**src/rtl/memory_access.sv**
```systemverilog
`default_nettype none
// ============================================================================
// Module      : memory_access
// Description : Memory stage of the interpolation ASIP. Scalar (1 beat) or
//               vector (LANES beats) load/store over a 32-bit ready-handshake
//               port, stalling EX while busy; registered results feed
//               writeback and EX forwarding.
// Revision    : 1.0 - initial release
// ============================================================================
module memory_access #(
    parameter int DATA_W = 32,
    parameter int LANES  = 4,
    parameter int REG_W  = 4
) (
    input  logic                      clk,
    input  logic                      rst,
    input  logic                      ex_valid,
    input  logic                      ex_mem_read,
    input  logic                      ex_mem_write,
    input  logic                      ex_vector,
    input  logic                      ex_reg_write,
    input  logic [REG_W-1:0]          ex_rd,
    input  logic [DATA_W-1:0]         ex_alu_result,
    input  logic [DATA_W-1:0]         ex_write_data,
    input  logic [DATA_W*LANES-1:0]   ex_valu_result,
    output logic                      stall,
    output logic                      mem_req,
    output logic                      mem_we,
    output logic [DATA_W-1:0]         mem_addr,
    output logic [DATA_W-1:0]         mem_wdata,
    input  logic [DATA_W-1:0]         mem_rdata,
    input  logic                      mem_ready,
    output logic                      wb_valid,
    output logic                      wb_reg_write,
    output logic                      wb_vector,
    output logic [REG_W-1:0]          wb_rd,
    output logic [DATA_W-1:0]         wb_data,
    output logic [DATA_W*LANES-1:0]   wb_vdata
);

    localparam int                BEAT_W    = (LANES > 1) ? $clog2(LANES) : 1;
    localparam logic [BEAT_W-1:0] LAST_BEAT = BEAT_W'(LANES - 1);
    localparam logic [0:0]        S_IDLE    = 1'b0;
    localparam logic [0:0]        S_BUSY    = 1'b1;

    logic [0:0]                    state_q, state_d;
    logic [BEAT_W-1:0]             beat_q, beat_d;
    logic                          we_q, we_d;
    logic                          vec_q, vec_d;
    logic                          rw_q, rw_d;
    logic [REG_W-1:0]              rd_q, rd_d;
    logic [LANES-1:0][DATA_W-1:0]  vst_q, vst_d;
    logic [LANES-1:0][DATA_W-1:0]  lbuf_q, lbuf_d;
    logic                          mem_req_q, mem_req_d;
    logic [DATA_W-1:0]             mem_addr_q, mem_addr_d;
    logic [DATA_W-1:0]             mem_wdata_q, mem_wdata_d;
    logic                          wb_valid_q, wb_valid_d;
    logic                          wb_reg_write_q, wb_reg_write_d;
    logic                          wb_vector_q, wb_vector_d;
    logic [REG_W-1:0]              wb_rd_q, wb_rd_d;
    logic [DATA_W-1:0]             wb_data_q, wb_data_d;
    logic [LANES-1:0][DATA_W-1:0]  wb_vdata_q, wb_vdata_d;

    logic                          w_accept;
    logic                          w_last;
    logic [BEAT_W-1:0]             w_next_beat;

    assign w_accept    = ex_valid && (state_q == S_IDLE);
    assign w_last      = !vec_q || (beat_q == LAST_BEAT);
    assign w_next_beat = beat_q + 1'b1;

    always_comb begin
        state_d        = state_q;
        beat_d         = beat_q;
        we_d           = we_q;
        vec_d          = vec_q;
        rw_d           = rw_q;
        rd_d           = rd_q;
        vst_d          = vst_q;
        lbuf_d         = lbuf_q;
        mem_req_d      = mem_req_q;
        mem_addr_d     = mem_addr_q;
        mem_wdata_d    = mem_wdata_q;
        wb_valid_d     = 1'b0;
        wb_reg_write_d = wb_reg_write_q;
        wb_vector_d    = wb_vector_q;
        wb_rd_d        = wb_rd_q;
        wb_data_d      = wb_data_q;
        wb_vdata_d     = wb_vdata_q;

        case (state_q)
            S_IDLE: begin
                if (w_accept) begin
                    if (ex_mem_read || ex_mem_write) begin
                        // A set read bit wins over write; stores never write a register
                        state_d     = S_BUSY;
                        beat_d      = '0;
                        mem_req_d   = 1'b1;
                        we_d        = ex_mem_write && !ex_mem_read;
                        vec_d       = ex_vector;
                        rw_d        = ex_mem_read ? ex_reg_write : 1'b0;
                        rd_d        = ex_rd;
                        vst_d       = ex_valu_result;
                        mem_addr_d  = {ex_alu_result[DATA_W-1:2], 2'b00};
                        mem_wdata_d = ex_vector ? ex_valu_result[DATA_W-1:0] : ex_write_data;
                    end else begin
                        wb_valid_d     = 1'b1;
                        wb_reg_write_d = ex_reg_write;
                        wb_vector_d    = ex_vector;
                        wb_rd_d        = ex_rd;
                        wb_data_d      = ex_alu_result;
                        wb_vdata_d     = ex_valu_result;
                    end
                end
            end
            S_BUSY: begin
                if (mem_ready) begin
                    if (!we_q) begin
                        if (vec_q) lbuf_d[beat_q] = mem_rdata;
                        else       wb_data_d      = mem_rdata;
                    end
                    if (w_last) begin
                        state_d        = S_IDLE;
                        mem_req_d      = 1'b0;
                        wb_valid_d     = 1'b1;
                        wb_reg_write_d = rw_q;
                        wb_vector_d    = vec_q;
                        wb_rd_d        = rd_q;
                        // Vector loads publish all lanes together at retirement
                        if (!we_q && vec_q) wb_vdata_d = lbuf_d;
                    end else begin
                        beat_d      = w_next_beat;
                        mem_addr_d  = mem_addr_q + DATA_W'(4);
                        mem_wdata_d = vst_q[w_next_beat];
                    end
                end
            end
            default: state_d = S_IDLE;
        endcase
    end

    always_ff @(posedge clk or negedge rst) begin
        if (!rst) begin
            state_q        <= S_IDLE;
            beat_q         <= '0;
            we_q           <= 1'b0;
            vec_q          <= 1'b0;
            rw_q           <= 1'b0;
            rd_q           <= '0;
            vst_q          <= '0;
            lbuf_q         <= '0;
            mem_req_q      <= 1'b0;
            mem_addr_q     <= '0;
            mem_wdata_q    <= '0;
            wb_valid_q     <= 1'b0;
            wb_reg_write_q <= 1'b0;
            wb_vector_q    <= 1'b0;
            wb_rd_q        <= '0;
            wb_data_q      <= '0;
            wb_vdata_q     <= '0;
        end else begin
            state_q        <= state_d;
            beat_q         <= beat_d;
            we_q           <= we_d;
            vec_q          <= vec_d;
            rw_q           <= rw_d;
            rd_q           <= rd_d;
            vst_q          <= vst_d;
            lbuf_q         <= lbuf_d;
            mem_req_q      <= mem_req_d;
            mem_addr_q     <= mem_addr_d;
            mem_wdata_q    <= mem_wdata_d;
            wb_valid_q     <= wb_valid_d;
            wb_reg_write_q <= wb_reg_write_d;
            wb_vector_q    <= wb_vector_d;
            wb_rd_q        <= wb_rd_d;
            wb_data_q      <= wb_data_d;
            wb_vdata_q     <= wb_vdata_d;
        end
    end

    assign stall        = (state_q == S_BUSY);
    assign mem_req      = mem_req_q;
    assign mem_we       = we_q;
    assign mem_addr     = mem_addr_q;
    assign mem_wdata    = mem_wdata_q;
    assign wb_valid     = wb_valid_q;
    assign wb_reg_write = wb_reg_write_q;
    assign wb_vector    = wb_vector_q;
    assign wb_rd        = wb_rd_q;
    assign wb_data      = wb_data_q;
    assign wb_vdata     = wb_vdata_q;

endmodule
`default_nettype wire

```
**config.mk**
```make
export PLATFORM = ihp-sg13g2
export DESIGN_NAME = memory_access
export DESIGN_NICKNAME = d
export VERILOG_FILES = /design/src/rtl/memory_access.sv
export SDC_FILE = /design/constraint.sdc
export NUM_CORES = 1
export LEC_CHECK = 0
export ABC_CLOCK_PERIOD_IN_PS = 1670
export BUFFER_PORTS_ARGS = -buffer_cell sg13g2_buf_1
export CAP_MARGIN = 10
export CORE_MARGIN = 24
export CORE_UTILIZATION = 57
export CTS_CLUSTER_SIZE = 5
export DETAILED_ROUTE_END_ITERATION = 16
export PLACE_DENSITY = 0.95
export SLEW_MARGIN = 30
export SYNTH_ARGS = -nofsm -noshare
export SYNTH_HDL_FRONTEND = slang
export SYNTH_SLANG_ARGS = --single-unit
export TNS_END_PERCENT = 20
```
**constraint.sdc**
```tcl
create_clock -name clk -period 1.67 [get_ports clk]
set_input_delay 0.167 -clock clk [delete_from_list [all_inputs] [get_ports clk]]
set_output_delay 0.167 -clock clk [all_outputs]
set_load 0.02 [all_outputs]
```
Word-level counts from Yosys, hierarchy flattened
Cells that the tools add are included.
{"block": "totals", "regBits": 498, "input_bits": 236, "word_cells": 124}
{"block": "classes", "n_addsub": 2, "magnitude_cmp": 3, "n_eq_ne": 10, "muxes": 66, "bitwise_logic": 1, "n_reduce_logical": 16}
{"operator": "$mux 128", "n": 7}
{"operator": "$mux 32", "n": 16}
{"operator": "$pmux 128 s2", "n": 1}
{"operator": "$pmux 32 s2", "n": 3}
{"operator": "$bwmux 128", "n": 1}
{"operator": "$bmux 32 s2", "n": 1}
{"operator": "$demux 32 s2", "n": 1}
{"operator": "$add 32x3->32 const B", "n": 1}
{"operator": "$mux 1", "n": 21}
{"operator": "$mux 4", "n": 4}
{"operator": "$ne 2x2->1 const B", "n": 6}
{"operator": "$reduce_and 4->1", "n": 3}
{"operator": "$pmux 1 s2", "n": 5}
{"operator": "$reduce_and 5->1", "n": 2}
{"operator": "$mux 2", "n": 4}
{"operator": "$pmux 4 s2", "n": 1}
{"operator": "$lt 2x3->1 const B", "n": 2}
{"operator": "$ne 2x1->1 const B", "n": 3}
{"operator": "$logic_and 1x1->1", "n": 4}
{"operator": "$pmux 2 s2", "n": 1}
{"operator": "$logic_not 1->1", "n": 3}
{"operator": "$reduce_and 3->1", "n": 1}
{"operator": "$add 2x1->2 const B", "n": 1}
{"operator": "$eq 2x2->1 const B", "n": 1}
{"operator": "4 further kinds", "n": 5}

Longest topological paths before layout
Gate-level depths: netlist of the first run.
{"block": "logic_depth", "ltp_word": 11, "mapped_depth": 10, "ltp_nobuf": 5}

Worst setup path after synthesis of the first run
No wires, ideal clock.
{"block": "synth_timing", "kind": "register to register", "start": "reg mem_addr_q[11], in the netlist mem_addr[11]", "end": "reg mem_addr_q[22], in the netlist mem_addr[22]", "t_arrival_ns": 1.191, "slack_ns": 0.351, "stages_incl_launch_ff": 9, "synth_period_minus_slack_ns": 1.319, "cell_sequence": "dfrbpq_1 -> buf_8 -> nand4_1 -> buf_4 -> or3_1 -> buf_4 -> nor4_1 -> mux2_1 -> o21ai_1"}
{"block": "synth_between", "elab_chain_len": 4}
{"item": "start: declaration", "line": "55", "text": "logic [DATA_W-1:0] mem_addr_q, mem_addr_d;"}
{"item": "start signal: assignment", "line": "171", "text": "mem_addr_q <= mem_addr_d;"}
{"item": "$add 32x3->32", "line": "133", "text": "mem_addr_d = mem_addr_q + DATA_W'(4);"}
{"item": "$mux 32", "line": "122", "text": "if (w_last) begin"}
{"item": "$mux 32", "line": "117", "text": "if (mem_ready) begin"}
{"item": "$pmux 32 s2", "line": "91", "text": "case (state_q)"}
Every way passes these cells. The select of a mux whose other input is x is not followed.
A chain may end at the register's enable or synchronous reset.

Worst setup path after layout of the first run
{"block": "layout_timing", "start": "reg state_q, in the netlist stall", "end": "reg wb_vdata_q, in the netlist wb_vdata[60]"}
{"block": "layout_between", "elab_chain_len": 4}
{"item": "start: declaration", "line": "46", "text": "logic [0:0] state_q, state_d;"}
{"item": "start signal: assignment", "line": "162", "text": "state_q <= state_d;"}
{"item": "$not 1->1 (no source line)"}
{"item": "$logic_and 1x1->1", "line": "68", "text": "assign w_accept = ex_valid && (state_q == S_IDLE);"}
{"item": "$ne 2x2->1 (no source line)"}
{"item": "$reduce_and 5->1 (no source line)"}
{"item": "end signal: assignment", "line": "178", "text": "wb_vdata_q <= wb_vdata_d;"}
{"item": "end: declaration", "line": "62", "text": "logic [LANES-1:0][DATA_W-1:0] wb_vdata_q, wb_vdata_d;"}
Several ways; a longest one is shown, not always the timed one.

==> results_dict.tcl, run 1 <==
set metrics [dict create \
    combinationalPowerShare 0.280 \
    pwr-share-seq 0.447 \
    violations_in_the_final_reports "fanout limit" \
    worst-path-max-fanout 8 \
    cts_max_level 4 \
    report.final.slew_viol_count 0 \
    detail_route.iter0.violations 1937 \
    initial_core_utilization 0.582 \
    pin_count 470 \
    dp_hpwl_mm 93.5 \
    worst_skew_pair.late_latency_ns 0.34 \
    fin_ws_ns 0.0707 \
    drv_fanout 1 \
    synth-seq-area-share 0.537 \
    post-route-util 0.714 \
    ys_warn_count 1 \
    avgSynthCellArea_um2 22.9 \
    grt_antenna_before_repair 0 \
    synth_cells 1973 \
    avgViaCountPerCell 7.50 \
    cts_buffer_depth 3 \
    place.port_buffers 467 \
    core-area_mm2 0.0777 \
    result_of_the_run "complete, but fails checks" \
    ir_drop_mv 22.8 \
    die_area_mm2 0.109 \
    filler_cell_count 2795 \
    netlist_area_mm2 0.0453 \
    first_pass_grt_wire_length_mm 181 \
    p_clk_frac 0.274 \
    num_antenna_cells 0 \
    groute.usage.overall 0.149 \
    vias 20600 \
    cts.root.buffer_cell "sg13g2_buf_16" \
    crit_required_ns 1.89 \
    hold_ws_ns 0.0516 \
    worst_slew_pin_slew_ns 0.400 \
    timing.max_slew.rel_slack 0.840 \
    fmax_mhz 625 \
    cts.reportedPaths.clkPinSlew_ns 0.02 \
    report.final.hold_viol_count 0 \
    maximum_number_of_pins_on_one_net_before_global_route_repair 17 \
    numCtsBuffers 117 \
    first_pass_iters 5 \
    clock_skew_ns 0.0115 \
    synth-seq-cells 496 \
    antenna_violating_nets_post_route 0 \
    fp.dieW_um 330 \
    netSwitchingFraction 0.268 \
    finalWirelength_mm 128 \
    detail_route.drc_violations 0 \
    design_power_total_mw 57.7 \
    area_growth_pct 22.6 \
    overflow 0 \
    post_synth_num_cell_types 33 \
    maxCapViolations 0 \
    layout_worst_path_cycle_share 0.958 \
    kind_of_capture_point_of_the_worst_setup_path "flip-flop" \
    min_path_type "input pin to flip-flop" \
    die_h_um 330 \
    startpoint_type "flip-flop" \
    grt_setup_unrepaired "false" \
    layout.cells.most_common_list "sg13g2_buf_1, sg13g2_mux2_1, sg13g2_dfrbpq_1" \
    wl_per_cell_um 46.5 \
    power-per-cell-area_mw_per_mm2 1040 \
    switching_power_mw 15.5 \
    clock_sinks 496 \
    floorplan.tapcells 0 \
    share_of_post_route_cells_with_drive_strength_above_1 0.0871 \
    rows 73 \
    worstSetupPathType "flip-flop to flip-flop" \
    power_leakage_nw 1970 \
    ys.flop_type "sg13g2_dfrbpq_1" \
    first_global_vias 20300 \
    finalSetupViolations 0 \
    timing.setup.tns_ns 0 \
    signal_arrival_time_at_the_worst_endpoint_ns 1.82 \
    final_nets 2968 \
    cts_tree "built" \
    most_common_library_cell_in_the_layout_ignoring_fill_and_taps "sg13g2_buf_1" \
    finalWeightedCongestion 0.585 \
    intPower_mw 42.2 \
    dp_worst_setup_slack_ns -0.0646 \
    period_minus_slack_ns 1.60 \
]
==> cells by family after synthesis <==
group | share of synthesized area
flip-flops | 0.537
AO/OA/AOI/OAI | 0.0514
multiplexers | 0.289
other | 0.000160
buffers and inverters | 0.0616
AND/OR/NAND/NOR | 0.0612
==> cell type report <==
class | count | area [um^2] | share of cell area
flip-flops and latches | 496 | 24300 | 0.438
multi-input cells | 1247 | 18200 | 0.328
repair buffers | 853 | 7040 | 0.127
clock buffers | 130 | 5880 | 0.106
inverters | 15 | 81.6 | 0.00147
tie cells | 2 | 14.5 | 0.000262
clock inverters | 1 | 5.44 | 0.0000981
==> Yosys cell counts, drive strengths merged, types with 15 or more instances <==
cell type	number	area, um^2
a21oi	121	1100
a22oi	29	315
and2	43	390
buf	214	2710
dfrbpq	496	24300
inv	15	81.6
mux2	654	11900
mux4	32	1220
nand2	128	940
nand2b	34	308
nand3	33	299
nand4	15	163
nor2	16	116
o21ai	95	862
==> sequential cells by signal, summed over array words and instances, names as in the netlist, 2 cells and up <==
name,cells
rd_q,4
mem_wdata,32
mem_addr,30
wb_rd,4
lbuf_q,128
wb_data,32
beat_q,2
wb_vdata,128
vst_q,128
==> worst paths after layout <==
path / from / end / slack (ns) / depth (start not counted)
setup / recovery: stall / wb_vdata[60] / 0.07 / 6
hold / removal: ex_valu_result[83] / vst_q[83] / 0.05 / 2
setup reg to reg: stall / wb_vdata[60] / 0.07 / 6
hold reg to reg: wb_data[23] / wb_data[23] / 0.28 / 2
max in group asynchronous: rst / wb_vdata[12] / 0.60 / 4
min in group asynchronous: rst / beat_q[1] / 0.45 / 2
==> power groups by stage <==
| stage | Combinational (mW) | Clock [mW] | Sequential [mW] |
|---|---|---|---|
| finish | 16.1 | 15.8 | 25.8 |
| global route | 17.1 | 16.2 | 26.1 |
| CTS | 15.9 | 15.7 | 25.7 |
| detailed placement | 15.4 | 0 | 25.6 |
| global placement | 14.9 | 0 | 25.3 |
| floorplan | 10.3 | 0 | 26.0 |
==> routing by layer <==
layer	share of wire	wire, um	up-vias	GRT usage
Metal1	-	-	8999	-
Metal4	0.089	11300	20	0.0208
Metal5	0.0018	233	-	0.000410
Metal2	0.49	62900	10200	0.373
Metal3	0.42	53200	1356	0.219
==> worst max-delay path, stage by stage, from the launching register on <==
cell and delay, ns:
sg13g2_dfrbpq_1 0.26, sg13g2_buf_1 0.19, sg13g2_buf_1 0.20, sg13g2_buf_2 0.21, sg13g2_buf_1 0.26, sg13g2_mux2_1 0.24
sg13g2_mux2_1 0.12
==> timing repair <==
action / 4_1_cts / 5_1_grt
gates resized for setup: 2 / 4
setup buffers: 0 / 0
hold endpoints to repair: 27 / 2
setup endpoints to repair: 13 / 24
hold buffers: 27 / 2
==> stage by stage <==
step	cell area, um^2	std cells
after floorplan	45300	1974
after global placement	49100	2583
after detailed placement	49100	2584
after CTS	55500	2742
after global routing	55500	2744
final	55500	2744
Power figures use the tool's default switching activity.
==> run 2: changes to the inputs <==
--- a/config.mk
+++ b/config.mk
@@ -12,7 +12,7 @@
 export CORE_UTILIZATION = 57
 export CTS_CLUSTER_SIZE = 5
 export DETAILED_ROUTE_END_ITERATION = 16
-export PLACE_DENSITY = 0.95
+export PLACE_DENSITY = 0.83
 export SLEW_MARGIN = 30
 export SYNTH_ARGS = -nofsm -noshare
 export SYNTH_HDL_FRONTEND = slang
==> run 2 against run 1 <==
Compared with the run above:
- the run still ends with fanout limit unresolved
- global-route usage is 1.0 points lower
- cell count up 0.66%
- design area grew 0.11%
- die area is the same
- first-iteration DRC count fell by 17%
- clock-buffer cell count did not move
- hold slack worse by 0.0090 ns
- register-to-register slack better by 0.05 ns
- via count is 5.9% lower
- clock power hardly changed
- non-clock buffer count is 16 higher
- fmax up 3.3%
- critical path type unchanged
- critical endpoint is now wb_vdata[120]
==> results_dict.tcl, run 2 (same netlist as run 1, synthesis figures left out) <==
set metrics [dict create \
    worst_slew_pin_slew_ns 0.424 \
    violations_in_the_final_reports "fanout limit" \
    cts_tree "built" \
    dp_hpwl_mm 90.5 \
    detail_route.drc_violations 0 \
    core-area_mm2 0.0777 \
    drv_fanout 1 \
    overflow 0 \
    share_of_post_route_cells_with_drive_strength_above_1 0.0848 \
    worstSetupPathType "flip-flop to flip-flop" \
    die_h_um 330 \
    intPower_mw 42.2 \
    finalWeightedCongestion 0.586 \
    maximum_number_of_pins_on_one_net_before_global_route_repair 17 \
    power_leakage_nw 1930 \
    combinationalPowerShare 0.276 \
    design_power_total_mw 57.1 \
    groute.usage.overall 0.139 \
    ir_drop_mv 21.4 \
    grt_setup_unrepaired "false" \
    worst-path-max-fanout 8 \
    most_common_library_cell_in_the_layout_ignoring_fill_and_taps "sg13g2_buf_1" \
    timing.max_slew.rel_slack 0.831 \
    pin_count 470 \
    area_growth_pct 22.7 \
    cts.reportedPaths.clkPinSlew_ns 0.02 \
    report.final.hold_viol_count 0 \
    first_pass_iters 5 \
    cts_buffer_depth 3 \
    path_cells "buf_1, nand2_2, a22oi_1, a21o_1, buf_8, buf_2, buf_1, mux2_1" \
    numCtsBuffers 117 \
    startpoint_type "flip-flop" \
    final_nets 2984 \
    register_area_mm2 0.0243 \
    layout.cells.most_common_list "sg13g2_buf_1, sg13g2_mux2_1, sg13g2_dfrbpq_1" \
    area_taken_by_multi_input_logic_gates_mm2 0.0182 \
    timing.critical_path.mode_cell "sg13g2_buf_1" \
    slowest_delay_ns 0.22 \
    antenna_violating_nets_post_route 0 \
    cts.root.buffer_cell "sg13g2_buf_16" \
    finalSetupViolations 0 \
    report.final.slew_viol_count 0 \
    clock_skew_ns 0.00974 \
    worst_skew_pair.late_latency_ns 0.34 \
    first_pass_grt_wire_length_mm 169 \
    signal_arrival_time_at_the_worst_endpoint_ns 1.75 \
    pwr-share-seq 0.449 \
    min_path_type "input pin to flip-flop" \
    clock_sinks 496 \
    cts_max_level 4 \
    filler_cell_count 2958 \
    p_clk_frac 0.275 \
    kind_of_capture_point_of_the_worst_setup_path "flip-flop" \
    result_of_the_run "complete, but fails checks" \
    first_global_vias 20000 \
    maxCapViolations 0 \
    avgViaCountPerCell 7.01 \
    rows 73 \
    layout_worst_path_cycle_share 0.927 \
    power-per-cell-area_mw_per_mm2 1030 \
    initial_core_utilization 0.582 \
    setup_bufs_post_cts 0 \
    finalWirelength_mm 118 \
    timing.setup.tns_ns 0 \
    wl_per_cell_um 42.9 \
    detail_route.iter0.violations 1613 \
    fp.dieW_um 330 \
    cp_slowest_cell "sg13g2_mux2_1" \
    vias 19400 \
    die_area_mm2 0.109 \
    grt_antenna_before_repair 2 \
    netSwitchingFraction 0.260 \
    switching_power_mw 14.9 \
    place.port_buffers 467 \
    fmax_mhz 646 \
    period_minus_slack_ns 1.55 \
    crit_required_ns 1.87 \
    floorplan.tapcells 0 \
]
## run 2: worst max-delay path: cells and delay by family, from the launching register on
family | cells | cell delay (ns)
buffers and inverters | 4 | 0.63
muxes | 1 | 0.22
AOI/OAI and AO/OA | 2 | 0.27
and+or+nand+nor | 1 | 0.10
DFF | 1 | 0.19
## run 2: metrics by stage
step | setup slack, ns | hold slack [ns] | instance area (um^2) | utilization | std cells
after floorplan | 0.351 | 0.239 | 45300 | - | 1974
after global placement | 0.197 | 0.270 | 49200 | 0.632 | 2598
after detailed placement | 0.158 | 0.274 | 49200 | 0.632 | 2598
after CTS | 0.0504 | 0.000109 | 55500 | 0.713 | 2755
after global routing | 0.0165 | 0.00117 | 55600 | 0.715 | 2762
final | 0.122 | 0.0426 | 55600 | 0.715 | 2762
## run 2: final timing paths
kind / startpoint / end / slack (ns) / depth (start not counted)
min in group asynchronous: rst / lbuf_q[77] / 0.24 / 2
min reg2reg: wb_data[24] / wb_data[24] / 0.28 / 2
min: ex_valu_result[71] / vst_q[71] / 0.04 / 2
max reg2reg: vec_q / wb_vdata[120] / 0.12 / 8
max in group asynchronous: rst / lbuf_q[3] / 0.84 / 5
max: vec_q / wb_vdata[120] / 0.12 / 8
## run 2: area by class of cell
type	count	share of cell area
sequential	496	0.437
clock buffer	130	0.106
timing repair buffer	869	0.128
inverter	15	0.00147
multi-input combinational	1247	0.327
antenna	2	0.000196
clock inverter	1	0.0000980
tie	2	0.000261
## run 2: per-layer routing
metal | vias up | global-route usage | wire [um]
Metal2 | 9444 | 0.342 | 59500
Metal4 | 27 | 0.0116 | 6870
Metal3 | 857 | 0.215 | 51800
Metal1 | 9044 | - | -
Metal5 | - | 0 | 194
## run 2: what timing repair did
action,4_1_cts,5_1_grt
setup endpoints to repair,0,3
endpoints found under the hold margin,27,5
resized for setup,0,2
hold buffers,26,5
## run 2: power groups by stage
stage / logic, mW / clock network [mW] / registers [mW]
floorplan: 10.3 / 0 / 26.0
global placement: 14.9 / 0 / 25.4
detailed placement: 15.3 / 0 / 25.5
CTS: 15.7 / 15.7 / 25.5
global route: 16.8 / 16.2 / 26.0
finish: 15.7 / 15.7 / 25.6
==> run 3: changes to the inputs <==
--- a/config.mk
+++ b/config.mk
@@ -10,9 +10,10 @@
 export CAP_MARGIN = 10
 export CORE_MARGIN = 24
 export CORE_UTILIZATION = 57
-export CTS_CLUSTER_SIZE = 5
+export CTS_CLUSTER_SIZE = 8
 export DETAILED_ROUTE_END_ITERATION = 16
 export PLACE_DENSITY = 0.83
+export RECOVER_POWER = 25
 export SLEW_MARGIN = 30
 export SYNTH_ARGS = -nofsm -noshare
 export SYNTH_HDL_FRONTEND = slang
==> run 3 against run 2 <==
Compared with the run above:
- the run still ends with fanout limit unresolved
- non-clock buffer count is 25 lower
- fmax is 0.32% higher
- utilization is 3.5 points lower
- flip-flop and latch count stayed put
- largest cell class unchanged
- clock skew is 0.0037 ns lower
- critical endpoint is now mem_wdata[13]
==> results_dict.tcl, run 3 (same netlist as run 1, synthesis figures left out) <==
set metrics [dict create \
    result_of_the_run "complete, but fails checks" \
    violations_in_the_final_reports "fanout limit" \
    die_area_mm2 0.109 \
    most_common_library_cell_in_the_layout_ignoring_fill_and_taps "sg13g2_buf_1" \
    maximum_number_of_pins_on_one_net_before_global_route_repair 17 \
    layout.cells.most_common_list "sg13g2_buf_1, sg13g2_mux2_1, sg13g2_dfrbpq_1" \
    report.final.slew_viol_count 0 \
    min_path_type "input pin to flip-flop" \
    path_cells "buf_2, inv_1, a21o_1, nand2_2, buf_1, buf_2, nand2_1, o21ai_1" \
    grt_antenna_before_repair 1 \
    cts.reportedPaths.clkPinSlew_ns 0.02 \
    highest-signal-layer "Metal5" \
    finalWeightedCongestion 0.586 \
    floorplan.tapcells 0 \
    detail_route.drc_violations 0 \
    area_growth_pct 16.8 \
    cts_buffer_depth 3 \
    rows 73 \
    worstSetupPathType "flip-flop to flip-flop" \
    setup_bufs_post_cts 0 \
    filler_cell_count 3245 \
    detail_route.iter0.violations 1351 \
    wl_per_cell_um 42.0 \
    first_global_vias 19400 \
    drv_fanout 1 \
    power_leakage_nw 2000 \
    worst-path-max-fanout 8 \
    cp_slowest_cell "sg13g2_dfrbpq_1" \
    power-per-cell-area_mw_per_mm2 977 \
    fmax_mhz 648 \
    detailroute.wirelength.metal4_mm 5.26 \
    initial_core_utilization 0.582 \
    clock_skew_ns 0.00605 \
    period_minus_slack_ns 1.54 \
    dp_hpwl_mm 90.5 \
    avgViaCountPerCell 6.92 \
    kind_of_capture_point_of_the_worst_setup_path "flip-flop" \
    wl_metal3_mm 50.7 \
    groute.usage.overall 0.132 \
    numCtsBuffers 79 \
    timing.max_slew.rel_slack 0.835 \
    die_h_um 330 \
    worst_slew_pin_slew_ns 0.414 \
    post-route-util 0.680 \
    startpoint_type "flip-flop" \
    worst_skew_pair.late_latency_ns 0.32 \
    fin_ws_ns 0.127 \
    cts.root.buffer_cell "sg13g2_buf_16" \
    cts_max_level 4 \
    hold_ws_ns 0.0538 \
    timing.critical_path.mode_cell "sg13g2_buf_2" \
    vias 18600 \
    ir_drop_mv 13.3 \
    timing.setup.tns_ns 0 \
    post_layout_nonfiller_instances 2686 \
    finalWirelength_mm 113 \
    crit_required_ns 1.84 \
    core-area_mm2 0.0777 \
    overflow 0 \
    report.final.hold_viol_count 0 \
    maxCapViolations 0 \
    share_of_post_route_cells_with_drive_strength_above_1 0.0633 \
    slowest_delay_ns 0.26 \
    grt_setup_unrepaired "false" \
    place.port_buffers 467 \
    first_pass_grt_wire_length_mm 162 \
    dp_worst_setup_slack_ns 0.158 \
    routedLengthmetal2_mm 56.9 \
    antenna_violating_nets_post_route 0 \
    place_inst 2598 \
    finalSetupViolations 0 \
    final_nets 2921 \
    fp.dieW_um 330 \
    signal_arrival_time_at_the_worst_endpoint_ns 1.71 \
    cts_tree "built" \
    pin_count 470 \
    clock_sinks 496 \
    first_pass_iters 5 \
    layout_worst_path_cycle_share 0.924 \
]
run 3: cell types whose count changed in the layout (fill, tap and decap cells not counted), sizes merged:
cell         previous run  this run
antennanp               2         1
inv                    16        15
dlygate4sd3            31         6
buf                   968       919
run 3: critical path: cells and delay by family, from the launching register on:
family,cells,cell delay [ns]
buf+inv,4,0.73
flops,1,0.26
compound gates,2,0.23
simple gates,2,0.16
run 3: repair_timing:
action	in CTS	in global routing
endpoints found under the setup margin	0	1
gates resized for setup	0	1
hold buffers	6	0
hold endpoints to repair	6	0
run 3: stage by stage:
stage	power [mW]	instance area [um^2]
floorplan	36.3	45300
global placement	40.3	49200
detailed placement	40.9	49200
CTS	51.6	52900
global route	53.6	52900
finish	51.7	52900
run 3: final timing paths:
kind	startpoint	to	slack [ns]	cells after the start
min	ex_mem_read	mem_we	0.05	2
min reg2reg	wb_data[24]	wb_data[24]	0.28	2
max	stall	mem_wdata[13]	0.13	8
max reg2reg	stall	mem_wdata[13]	0.13	8
min in group asynchronous	rst	lbuf_q[78]	0.41	2
max in group asynchronous	rst	vst_q[111]	0.50	5
run 3: metal layers:
layer | vias up | track usage
Metal4 | 12 | 0.00695
Metal3 | 687 | 0.213
Metal5 | - | 0
Metal2 | 8993 | 0.320
Metal1 | 8902 | -
run 3: cell type report:
cell class              count  area, um^2  share of cell area
tie cells                   2        14.5            0.000275
inverters                  15        81.6             0.00154
repair buffers            844        6610               0.125
diodes                      1        5.44            0.000103
flip-flops and latches    496       24300               0.460
multi-input cells        1247       18200               0.344
clock buffers              81        3670              0.0695
run 3: power breakdown:
group | switching [mW] | internal [mW]
combinational | 7.86 | 7.65
sequential | 2.25 | 23.3
clock | 3.58 | 7.04
